==> config.mk <==
export PLATFORM = asap7
export DESIGN_NAME = simeck_decrypt_top
export DESIGN_NICKNAME = d
export VERILOG_FILES = /design/src/rtl/simeck_decrypt_top.sv
export SDC_FILE = /design/constraint.sdc
export NUM_CORES = 1
export LEC_CHECK = 0
export BUFFER_PORTS_ARGS = -buffer_cell BUFx2_ASAP7_75t_R
export CAP_MARGIN = 20
export CELL_PAD_IN_SITES_DETAIL_PLACEMENT = 0
export CELL_PAD_IN_SITES_GLOBAL_PLACEMENT = 1
export CORE_MARGIN = 1
export CORE_UTILIZATION = 50
export CORNER = TC
export DETAILED_ROUTE_END_ITERATION = 8
export PLACE_DENSITY_LB_ADDON = 0.1
export RECOVER_POWER = 50
export SKIP_CTS_REPAIR_TIMING = 1
export SYNTH_ARGS = -nofsm -noshare
export SYNTH_HDL_FRONTEND = slang
export SYNTH_SLANG_ARGS = --single-unit
==> constraint.sdc <==
# times in ps, capacitances in fF
create_clock -name clk -period 515 [get_ports clk]
set_input_delay 51.5 -clock clk [delete_from_list [all_inputs] [get_ports clk]]
set_output_delay 51.5 -clock clk [all_outputs]
set_load 1 [all_outputs]
==> src/rtl/simeck_decrypt_top.sv <==
// Sequential Simeck decryptor: expands the key forward into a round-key
// buffer, then runs the inverse rounds in reverse key order.
module simeck_decrypt_top #(
  parameter int DDATAW = 20,
  parameter int ROUNDS = 32
) (
  input  logic                  clk,
  input  logic                  reset,
  input  logic                  start,
  input  logic [DDATAW-1:0]     Data,
  input  logic [2*DDATAW-1:0]   Key,
  output logic                  busy,
  output logic                  done,
  output logic [DDATAW-1:0]     plaintext
);

  localparam int N  = DDATAW / 2;
  localparam int CW = (ROUNDS > 1) ? $clog2(ROUNDS) : 1;
  localparam logic [CW-1:0] LAST_IDX = CW'(ROUNDS - 1);
  // 2^N - 4: all ones except the two low bits
  localparam logic [N-1:0] C_CONST = {{(N-2){1'b1}}, 2'b00};

  typedef enum logic [1:0] {S_IDLE, S_KEYGEN, S_DECRYPT} state_t;

  // Simeck round function f(x) = (x & rotl(x,5)) ^ rotl(x,1)
  function automatic logic [N-1:0] f_fn(input logic [N-1:0] x);
    logic [N-1:0] r1;
    logic [N-1:0] r5;
    r1 = {x[N-2:0], x[N-1]};
    r5 = {x[N-6:0], x[N-1:N-5]};
    return (x & r5) ^ r1;
  endfunction

  state_t          state_q, state_d;
  logic [CW-1:0]   cnt_q, cnt_d;
  logic [4:0]      lfsr_q, lfsr_d;
  logic [N-1:0]    t2_q, t2_d, t1_q, t1_d, t0_q, t0_d, key_q, key_d;
  logic [N-1:0]    l_q, l_d, r_q, r_d;
  logic            busy_q, busy_d;
  logic            done_q, done_d;
  logic [DDATAW-1:0] pt_q, pt_d;

  logic [N-1:0]    rk_mem [ROUNDS];
  logic            rk_we;
  logic [N-1:0]    rk_rd;
  logic [N-1:0]    r_new;

  assign rk_rd = rk_mem[cnt_q];
  assign r_new = l_q ^ f_fn(r_q) ^ rk_rd;

  // Next-state logic: latch on start, expand keys, then peel rounds off
  always_comb begin
    state_d = state_q;
    cnt_d   = cnt_q;
    lfsr_d  = lfsr_q;
    t2_d    = t2_q;
    t1_d    = t1_q;
    t0_d    = t0_q;
    key_d   = key_q;
    l_d     = l_q;
    r_d     = r_q;
    busy_d  = busy_q;
    done_d  = 1'b0;
    pt_d    = pt_q;
    rk_we   = 1'b0;
    case (state_q)
      S_IDLE: begin
        if (start) begin
          t2_d    = Key[4*N-1:3*N];
          t1_d    = Key[3*N-1:2*N];
          t0_d    = Key[2*N-1:N];
          key_d   = Key[N-1:0];
          l_d     = Data[DDATAW-1:N];
          r_d     = Data[N-1:0];
          cnt_d   = '0;
          lfsr_d  = 5'b11111;
          busy_d  = 1'b1;
          state_d = S_KEYGEN;
        end
      end
      S_KEYGEN: begin
        rk_we  = 1'b1;
        key_d  = t0_q;
        t0_d   = t1_q;
        t1_d   = t2_q;
        t2_d   = key_q ^ f_fn(t0_q) ^ C_CONST ^ {{(N-1){1'b0}}, lfsr_q[0]};
        // x^5 + x^2 + 1: s[i+5] = s[i+2] ^ s[i]
        lfsr_d = {lfsr_q[0] ^ lfsr_q[2], lfsr_q[4:1]};
        if (cnt_q == LAST_IDX) begin
          state_d = S_DECRYPT;
        end else begin
          cnt_d = cnt_q + 1'b1;
        end
      end
      S_DECRYPT: begin
        l_d = r_q;
        r_d = r_new;
        if (cnt_q == '0) begin
          pt_d    = {r_q, r_new};
          done_d  = 1'b1;
          busy_d  = 1'b0;
          state_d = S_IDLE;
        end else begin
          cnt_d = cnt_q - 1'b1;
        end
      end
      default: state_d = S_IDLE;
    endcase
  end

  // State and datapath registers with synchronous reset
  always_ff @(posedge clk) begin
    if (reset) begin
      state_q <= S_IDLE;
      cnt_q   <= '0;
      lfsr_q  <= 5'b11111;
      t2_q    <= '0;
      t1_q    <= '0;
      t0_q    <= '0;
      key_q   <= '0;
      l_q     <= '0;
      r_q     <= '0;
      busy_q  <= 1'b0;
      done_q  <= 1'b0;
      pt_q    <= '0;
    end else begin
      state_q <= state_d;
      cnt_q   <= cnt_d;
      lfsr_q  <= lfsr_d;
      t2_q    <= t2_d;
      t1_q    <= t1_d;
      t0_q    <= t0_d;
      key_q   <= key_d;
      l_q     <= l_d;
      r_q     <= r_d;
      busy_q  <= busy_d;
      done_q  <= done_d;
      pt_q    <= pt_d;
    end
  end

  // Round-key buffer; contents are don't-care after reset
  always_ff @(posedge clk) begin
    if (rk_we) begin
      rk_mem[cnt_q] <= key_q;
    end
  end

  assign busy      = busy_q;
  assign done      = done_q;
  assign plaintext = pt_q;

endmodule

==> flow_metrics.env, run 1 <==
export IMPL_regArea_um2=122
export IMPL_fin_skew_ps=12.2
export IMPL_drt_iter0_markers=569
export IMPL_dieHeight_um=26.6
export IMPL_gp_congestion=0.604
export IMPL_period_minus_slack_ps=464
export IMPL_grt_ovfl_total=0
export IMPL_n_antenna_cell=0
export IMPL_syn_area_um2=303
export IMPL_ys_ff_latch=419
export IMPL_num_io_pins=85
export IMPL_grt_pass1_vias=18472
export IMPL_synth_top_cells_by_count="DFFHQNx1 (419), NAND2x1 (291), AOI21x1 (206)"
export IMPL_max_cap_viol_count=0
export IMPL_min_path_type="in -> reg"
export IMPL_power_density_nw_per_um2=6720
export IMPL_grt_pass1_wl_um=10900
export IMPL_synth_top_area_cell="DFFHQNx1"
export IMPL_arrival_ps=552
export IMPL_setup_worst_path_class="reg -> reg"
export IMPL_peakVddDrop_uv=2710
export IMPL_p_seq_share_pct=50.2
export IMPL_setup_worst_path_start_class="flop"
export IMPL_place_port_buffers=84
export IMPL_leakagePower_nw=311
export IMPL_coreArea_um2=597
export IMPL_initial_utilization_pct=50.7
export IMPL_endpoint_kind="flop"
export IMPL_sw_frac_of_total_pct=25.4
export IMPL_ys_types=35
export IMPL_async_reset_ff_share_pct=0
export IMPL_htreeDepth=1
export IMPL_clk_latency_ps=99
export IMPL_multiInputGateArea_um2=158
export IMPL_synthCells=2288
export IMPL_power_mw=2.12
export IMPL_clk_pin_slew_ps=16
export IMPL_drv_slew=0
export IMPL_synthTopCellsByArea="DFFHQNx1 (40%), NAND2x1 (8.4%), AOI21x1 (7.9%), OA211x2 (6.6%), BUFx2 (4.7%)"
export IMPL_yosysSeqAreaShare_pct=40.4
export IMPL_crit_fanout=104
export IMPL_status="complete, no violations"
export IMPL_hold_violations=0
export IMPL_syn_nets=2353
export IMPL_vias=20734
export IMPL_ys_flop_type="DFFHQNx1"
export IMPL_nets=2339
export IMPL_synth_warnings=1
export IMPL_clkPwrFrac_pct=35.7
export IMPL_layout_drive_gt1_share_pct=34.4
export IMPL_rows=90
export IMPL_setup_tns_ps=0
export IMPL_cts_tree="done"
export IMPL_grt_max_degree=113
export IMPL_routed_wl_um=7420
export IMPL_p_comb_share_pct=14.1
export IMPL_crit_required_ps=603
export IMPL_antenna_left=0
export IMPL_relSlewSlack_pct=18.2
export IMPL_first_pass_iters=4
export IMPL_drc=0
export IMPL_via_per_inst=8.39
export IMPL_wire_per_inst_um=3.00
export IMPL_grt_use_m4_pct=1.85
export IMPL_grt_use_m3_pct=26.3
export IMPL_m2_usage_pct=28.8
export IMPL_die_w_um=26.6
export IMPL_dpl_cell_area_um2=303
export IMPL_cts_made_buffers=25
export IMPL_finalCritPeriodShare_pct=90.2
export IMPL_cts_sinks=419
export IMPL_dieArea_um2=708
export IMPL_cts_root_buf="BUFx8"
export IMPL_final_area_um2=316
export IMPL_syn_to_final_growth_pct=4.43
export IMPL_synth_avg_cell_area_um2=0.132
export IMPL_intPower_mw=1.58
export IMPL_fmax_mhz=2150
export IMPL_fill_cells=3005
export IMPL_synth_top_area_share_pct=40.4
export IMPL_clock_path_buffers=3
export IMPL_grt_use_total_pct=12.4
export IMPL_grt_busiest_layer="M2"
export IMPL_dpl_hpwl_um=4980
export IMPL_rsz0062_at_grt="no"
export IMPL_worst_pin_slew_ps=262
export IMPL_setup_viol=0
export IMPL_switchingPower_mw=0.540
export IMPL_synth_most_common_cell="DFFHQNx1"
==> through the flow <==
step	utilization [%]	setup WS [ps]	hold WS [ps]	std cells
floorplan	-	130	50.7	2288
global placement	50.7	117	51.8	2390
detailed placement	50.7	115	52.4	2390
CTS	52.5	115	-5.75	2433
global route	52.9	39.4	0.352	2470
finish	52.9	50.7	3.49	2470
==> logic make-up after synthesis <==
family,count (synthesis),synth area share [%]
AND/OR/NAND/NOR,747,21.8
flip-flops,419,40.4
XOR/XNOR,44,2.34
adder cells (fa/ha/maj),2,0.135
buffers and inverters,361,7.44
AO/OA/AOI/OAI,715,27.9
==> worst paths after layout <==
path         cells after the start  slack [ps]                    start                      end
max                              6          51                     flop      r_q[0]$_SDFFE_PP0P_
min                              4           3                 Data[19]      l_q[9]$_SDFFE_PP0P_
max reg2reg                      6          51                     flop      r_q[0]$_SDFFE_PP0P_
min reg2reg                      1          52  rk_mem[26][1]$_DFFE_PP_  rk_mem[26][1]$_DFFE_PP_
==> sequential cells by signal, summed over array words and instances, names as in the netlist, named ones only <==
signal     cells
rk_mem       320
key_q         10
busy           1
plaintext     20
r_q           10
t1_q          10
t2_q          10
cnt_q          5
l_q           10
t0_q          10
state_q        2
done           1
lfsr_q         5
==> worst max-delay path, cell delays in order, from the launching register on <==
cell	delay, ps
DFFHQNx3	90
BUFx24	42
OA211x2	80
OR3x1	31
AO33x2	54
OR4x1	40
OA211x2	37
==> area by class of cell <==
type / instances / share of cell area [%]
well taps: 180 / 1.66
flip-flops and latches: 419 / 38.7
inverters: 149 / 2.07
repair buffers: 171 / 4.27
multi-input cells: 1508 / 50.0
clock buffers: 40 / 3.20
clock inverters: 3 / 0.148
==> cell usage in the layout, fill, tap and decap left out, types with 71 or more instances in the layout <==
cell / instances
DFFHQNx1: 417
NAND2x1: 291
AO21x1: 74
AOI21x1: 206
AND2x2: 160
AND3x1: 151
OA211x2: 172
INVx1: 148
OA21x2: 138
BUFx2: 141
OR3x1: 71
==> metal layers <==
layer | wire [um] | vias up
M7 | 0 | -
M5 | 245 | 0
M3 | 3760 | 1050
M1 | - | 7796
M4 | 505 | 173
M2 | 2920 | 11715
M6 | 0 | 0
==> power groups by stage <==
| stage | logic [mW] | clock network (mW) | registers [mW] |
|---|---|---|---|
| finish | 0.299 | 0.758 | 1.07 |
| global placement | 0.291 | 0 | 1.10 |
| global route | 0.311 | 0.790 | 1.07 |
| CTS | 0.294 | 0.763 | 1.07 |
| detailed placement | 0.293 | 0 | 1.10 |
| floorplan | 0.252 | 0 | 1.09 |
Power figures use the tool's default switching activity.
==> inputs of run 2 (changes only) <==
GPL_TIMING_DRIVEN = 0   (was default)
clock period = 530 ps   (was 515 ps; I/O delays follow)
==> run 2 against run 1 <==
  * Global-route usage up 1.2 points
  * Register-to-register slack better by 48 ps
  * Combinational power up 4%
  * Core utilization up 1.7 points
  * Clock-buffer cell count down 2
  * Via count up 7.1%
  * Sequential cell count unchanged
  * Sequential power down 4%
  * Die area unchanged
  * Highest routed layer unchanged
==> flow_metrics.env, run 2 (synthesis gave the netlist of run 1 again) <==
export IMPL_grt_max_degree=25
export IMPL_vias=22214
export IMPL_min_to="l_q[9]$_SDFFE_PP0P_"
export IMPL_whs_path_depth=3
export IMPL_ff2ff_setup_slack_ps=98
export IMPL_switchingPower_mw=0.537
export IMPL_coreArea_um2=597
export IMPL_cts_root_buf="BUFx8"
export IMPL_antenna_left=0
export IMPL_drt_iter0_markers=444
export IMPL_multiInputGateArea_um2=158
export IMPL_r2r_cells=10
export IMPL_dr_wl_m3_um=3710
export IMPL_routed_wl_um=8220
export IMPL_clk_latency_ps=97
export IMPL_layout_common_cells="DFFHQNx1 (419), BUFx2 (316), NAND2x1 (291), AOI21x1 (206), OA211x2 (172)"
export IMPL_wire_per_inst_um=3.13
export IMPL_drv_slew=0
export IMPL_syn_to_final_growth_pct=7.88
export IMPL_power_density_nw_per_um2=6400
export IMPL_setup_tns_ps=0
export IMPL_grt_pass1_wl_um=11700
export IMPL_regMostFlops="rk_mem"
export IMPL_setup_viol=0
export IMPL_gp_congestion=0.626
export IMPL_cts_made_buffers=24
export IMPL_cts_sinks=419
export IMPL_grt_ovfl_total=0
export IMPL_fmax_mhz=2320
export IMPL_grt_pass1_vias=19020
export IMPL_largest_register_ffs=320
export IMPL_first_pass_iters=4
export IMPL_clkPwrFrac_pct=35.9
export IMPL_p_comb_share_pct=14.8
export IMPL_die_w_um=26.6
export IMPL_worst_pin_slew_ps=97.8
export IMPL_grt_use_total_pct=13.6
export IMPL_p_seq_share_pct=49.3
export IMPL_power_mw=2.09
export IMPL_dpl_hpwl_um=6290
export IMPL_arrival_ps=511
export IMPL_rows=90
export IMPL_fill_cells=3154
export IMPL_placed_cells=2552
export IMPL_m2_length_um=3380
export IMPL_min_delay_start="reset"
export IMPL_dieHeight_um=26.6
export IMPL_endpoint_kind="flop"
export IMPL_crit_fanout=11
export IMPL_layout_drive_gt1_share_pct=38.4
export IMPL_leakagePower_nw=326
export IMPL_drc=0
export IMPL_clk_pin_slew_ps=20
export IMPL_peakVddDrop_uv=2510
export IMPL_place_port_buffers=84
export IMPL_n_antenna_cell=0
export IMPL_wl_m4_um=918
export IMPL_min_path_type="in -> reg"
export IMPL_htreeDepth=1
export IMPL_via_per_inst=8.47
export IMPL_crit_required_ps=610
export IMPL_max_cap_viol_count=0
export IMPL_cts_tree="done"
export IMPL_finalCritPeriodShare_pct=81.4
export IMPL_num_io_pins=85
export IMPL_status="complete, no violations"
export IMPL_sw_frac_of_total_pct=25.7
export IMPL_fin_cells=2622
export IMPL_hold_violations=0
export IMPL_rsz0062_at_grt="no"
export IMPL_rr_startpoint="state_q[1]$_SDFFE_PP0P_"
export IMPL_holdWs_ps=1.15
export IMPL_clock_path_buffers=3
export IMPL_fin_skew_ps=10.2
export IMPL_setup_worst_path_start_class="flop"
export IMPL_intPower_mw=1.55
export IMPL_regArea_um2=122
export IMPL_relSlewSlack_pct=69.4
export IMPL_final_common_cell="DFFHQNx1"
export IMPL_nets=2489
export IMPL_period_minus_slack_ps=432
export IMPL_setup_worst_path_class="reg -> reg"
export IMPL_dieArea_um2=708
export IMPL_initial_utilization_pct=50.7
==> run 2: cell types whose count changed in the layout (fill, tap and decap cells not counted), sizes merged <==
cell  before  now
INV      151  154
BUF      211  360
==> run 2: area by class of cell <==
| class | instances | share of cell area (%) |
|---|---|---|
| repair buffers | 110 | 2.46 |
| clock buffers | 38 | 3.10 |
| multi-input cells | 1508 | 48.4 |
| flip-flops and latches | 419 | 37.4 |
| clock inverters | 6 | 0.232 |
| well taps | 180 | 1.61 |
| plain buffers | 212 | 4.81 |
| inverters | 149 | 2.00 |
==> run 2: critical path, cell delays in order, from the launching register on <==
cell	delay, ps
DFFHQNx1	55
INVx1	30
NAND2x1	53
INVx1	27
BUFx2	50
FAx1	40
INVx1	27
FAx1	47
AND3x1	35
OA21x2	23
OA31x2	27
==> run 2: power groups by stage <==
stage | Combinational [mW] | Sequential [mW] | Clock (mW)
after floorplan | 0.245 | 1.06 | 0
after global placement | 0.303 | 1.06 | 0
after detailed placement | 0.304 | 1.06 | 0
after CTS | 0.305 | 1.03 | 0.752
after global routing | 0.321 | 1.03 | 0.777
final | 0.310 | 1.03 | 0.749
==> run 2: worst max-delay path by stage <==
stage	startpoint	end	slack, ps	cells after the start
floorplan	state_q[1]$_SDFFE_PP0P_	flop	145	10
global placement	state_q[1]$_SDFFE_PP0P_	flop	107	10
detailed placement	state_q[1]$_SDFFE_PP0P_	cnt_q[3]$_SDFFE_PP0P_	105	10
finish	state_q[1]$_SDFFE_PP0P_	flop	98	10
CTS	state_q[1]$_SDFFE_PP0P_	flop	101	10
global route	state_q[1]$_SDFFE_PP0P_	cnt_q[3]$_SDFFE_PP0P_	85	10
==> run 2: stage by stage <==
stage / util, % / area (um2) / setup WS [ps]
2_1_floorplan: - / 303 / 145
3_3_place_gp: 52.6 / 314 / 107
5_1_grt: 54.7 / 326 / 85.3
4_1_cts: 54.4 / 325 / 101
6_report: 54.7 / 326 / 98.4
3_5_place_dp: 52.6 / 314 / 105
==> run 2: routing by layer <==
metal	part of all wire [%]	global-route usage, %
M2	41	35.3
M3	45	25.8
M4	11	3.17
M5	2.5	2.24
M6	0	0
M7	0	0
==> inputs of run 3 (changes only) <==
clock period = 415 ps   (was 530 ps; I/O delays follow)
==> run 3 against run 2 <==
  * Sequential power up 28%
  * Sequential cell count is the same
  * Register-to-register slack worse by 93 ps
  * Sequential share of layout area fell by 0.23 points
  * Power rose by 28%
  * Critical path depth shrank 1
  * Clock power increased by 28%
  * Die area is the same
  * Wire length increased by 0.30%
  * Largest cell class unchanged
==> flow_metrics.env, run 3 (synthesis gave the netlist of run 1 again) <==
export IMPL_status="complete, no violations"
export IMPL_dp_slack_ps=-10.4
export IMPL_crit_required_ps=497
export IMPL_fin_util_pct=55.0
export IMPL_dieHeight_um=26.6
export IMPL_dpl_hpwl_um=6290
export IMPL_fin_ws_ps=5.49
export IMPL_hold_violations=0
export IMPL_gp_congestion=0.626
export IMPL_leakagePower_nw=328
export IMPL_grt_pass1_vias=19020
export IMPL_fill_cells=3149
export IMPL_rows=90
export IMPL_htreeDepth=1
export IMPL_layout_common_cells="DFFHQNx1 (419), BUFx2 (342), NAND2x1 (290), AOI21x1 (206), OA211x2 (172)"
export IMPL_period_minus_slack_ps=410
export IMPL_syn_to_final_growth_pct=8.55
export IMPL_drc=0
export IMPL_setup_worst_path_start_class="flop"
export IMPL_vias=22377
export IMPL_place_port_buffers=84
export IMPL_cts_tree="done"
export IMPL_cts_sinks=419
export IMPL_grt_max_degree=25
export IMPL_rsz0062_at_grt="no"
export IMPL_clk_pin_slew_ps=19
export IMPL_dieArea_um2=708
export IMPL_drt_iter0_markers=420
export IMPL_fin_cells=2649
export IMPL_num_io_pins=85
export IMPL_relSlewSlack_pct=69.6
export IMPL_final_common_cell="DFFHQNx1"
export IMPL_initial_utilization_pct=50.7
export IMPL_grt_use_total_pct=13.6
export IMPL_largest_register_ffs=320
export IMPL_max_cap_viol_count=0
export IMPL_via_per_inst=8.45
export IMPL_antenna_left=0
export IMPL_fmax_mhz=2440
export IMPL_setup_tns_ps=0
export IMPL_worst_pin_slew_ps=97.4
export IMPL_peakVddDrop_uv=3180
export IMPL_layout_drive_gt1_share_pct=39.1
export IMPL_die_w_um=26.6
export IMPL_nets=2516
export IMPL_min_path_type="in -> reg"
export IMPL_coreArea_um2=597
export IMPL_n_antenna_cell=0
export IMPL_grt_pass1_wl_um=11700
export IMPL_wire_per_inst_um=3.11
export IMPL_grt_ovfl_total=0
export IMPL_drv_slew=0
export IMPL_regMostFlops="rk_mem"
export IMPL_finalCritPeriodShare_pct=98.7
export IMPL_setup_viol=0
export IMPL_cts_root_buf="BUFx8"
export IMPL_crit_fanout=10
export IMPL_cts_made_buffers=24
export IMPL_first_pass_iters=4
export IMPL_placed_cells=2552
export IMPL_setup_worst_path_class="reg -> reg"
export IMPL_clock_path_buffers=3
export IMPL_routed_wl_um=8240
export IMPL_arrival_ps=491
export IMPL_fin_skew_ps=10.1
export IMPL_power_density_nw_per_um2=8130
export IMPL_clk_latency_ps=96
export IMPL_endpoint_kind="flop"
==> run 3: through the flow <==
stage / total power [mW] / hold WS, ps / instance area [um2]
after floorplan: 1.66 / 50.7 / 303
after global placement: 1.74 / 51.9 / 314
after detailed placement: 1.75 / 52.4 / 314
after CTS: 2.67 / -16.7 / 325
after global routing: 2.72 / 2.49 / 328
final: 2.67 / 3.88 / 328
==> run 3: area by class of cell <==
class / instances / area (um2) / area share [%]
plain buffers: 212 / 15.7 / 4.79
clock buffers: 38 / 10.1 / 3.08
clock inverters: 6 / 0.758 / 0.231
flip-flops and latches: 419 / 122 / 37.2
multi-input cells: 1508 / 158 / 48.1
well taps: 180 / 5.25 / 1.60
inverters: 149 / 6.52 / 1.98
repair buffers: 137 / 9.99 / 3.04
==> run 3: layer usage <==
metal  vias to the layer above  wire length (um)  share of wire, %  GRT usage (%)
M3                        1553              3730                45           25.8
M6                           0                 0                 0              0
M5                           2               210               2.5           2.24
M2                       12499              3370                41           35.3
M7                           -                 0                 0              0
M1                        8151                 -                 -              -
M4                         172               932                11           3.17
==> run 3: power by group <==
group,total [mW],switching (mW),internal (mW)
Sequential,1.32,0.0407,1.27
Combinational,0.400,0.208,0.192
Clock,0.956,0.438,0.518
Total,2.67,0.686,1.98
==> run 3: worst paths after layout <==
check	from	endpoint	slack (ps)	cells after the start
worst max register to register	flop	plaintext[4]$_SDFFE_PP0P_	5	9
worst max-delay path	flop	plaintext[4]$_SDFFE_PP0P_	5	9
worst min register to register	rk_mem[22][4]$_DFFE_PP_	rk_mem[22][4]$_DFFE_PP_	52	1
worst min-delay path	Key[27]	t1_q[7]$_SDFFE_PP0P_	4	5
==> run 3: critical path, stage by stage (launching register included) <==
cell	delay [ps]
DFFHQNx1	50
BUFx3	26
BUFx3	34
BUFx2	46
NOR2x2	40
BUFx3	45
AOI22x1	26
AO33x2	48
OA21x2	33
OA31x2	27
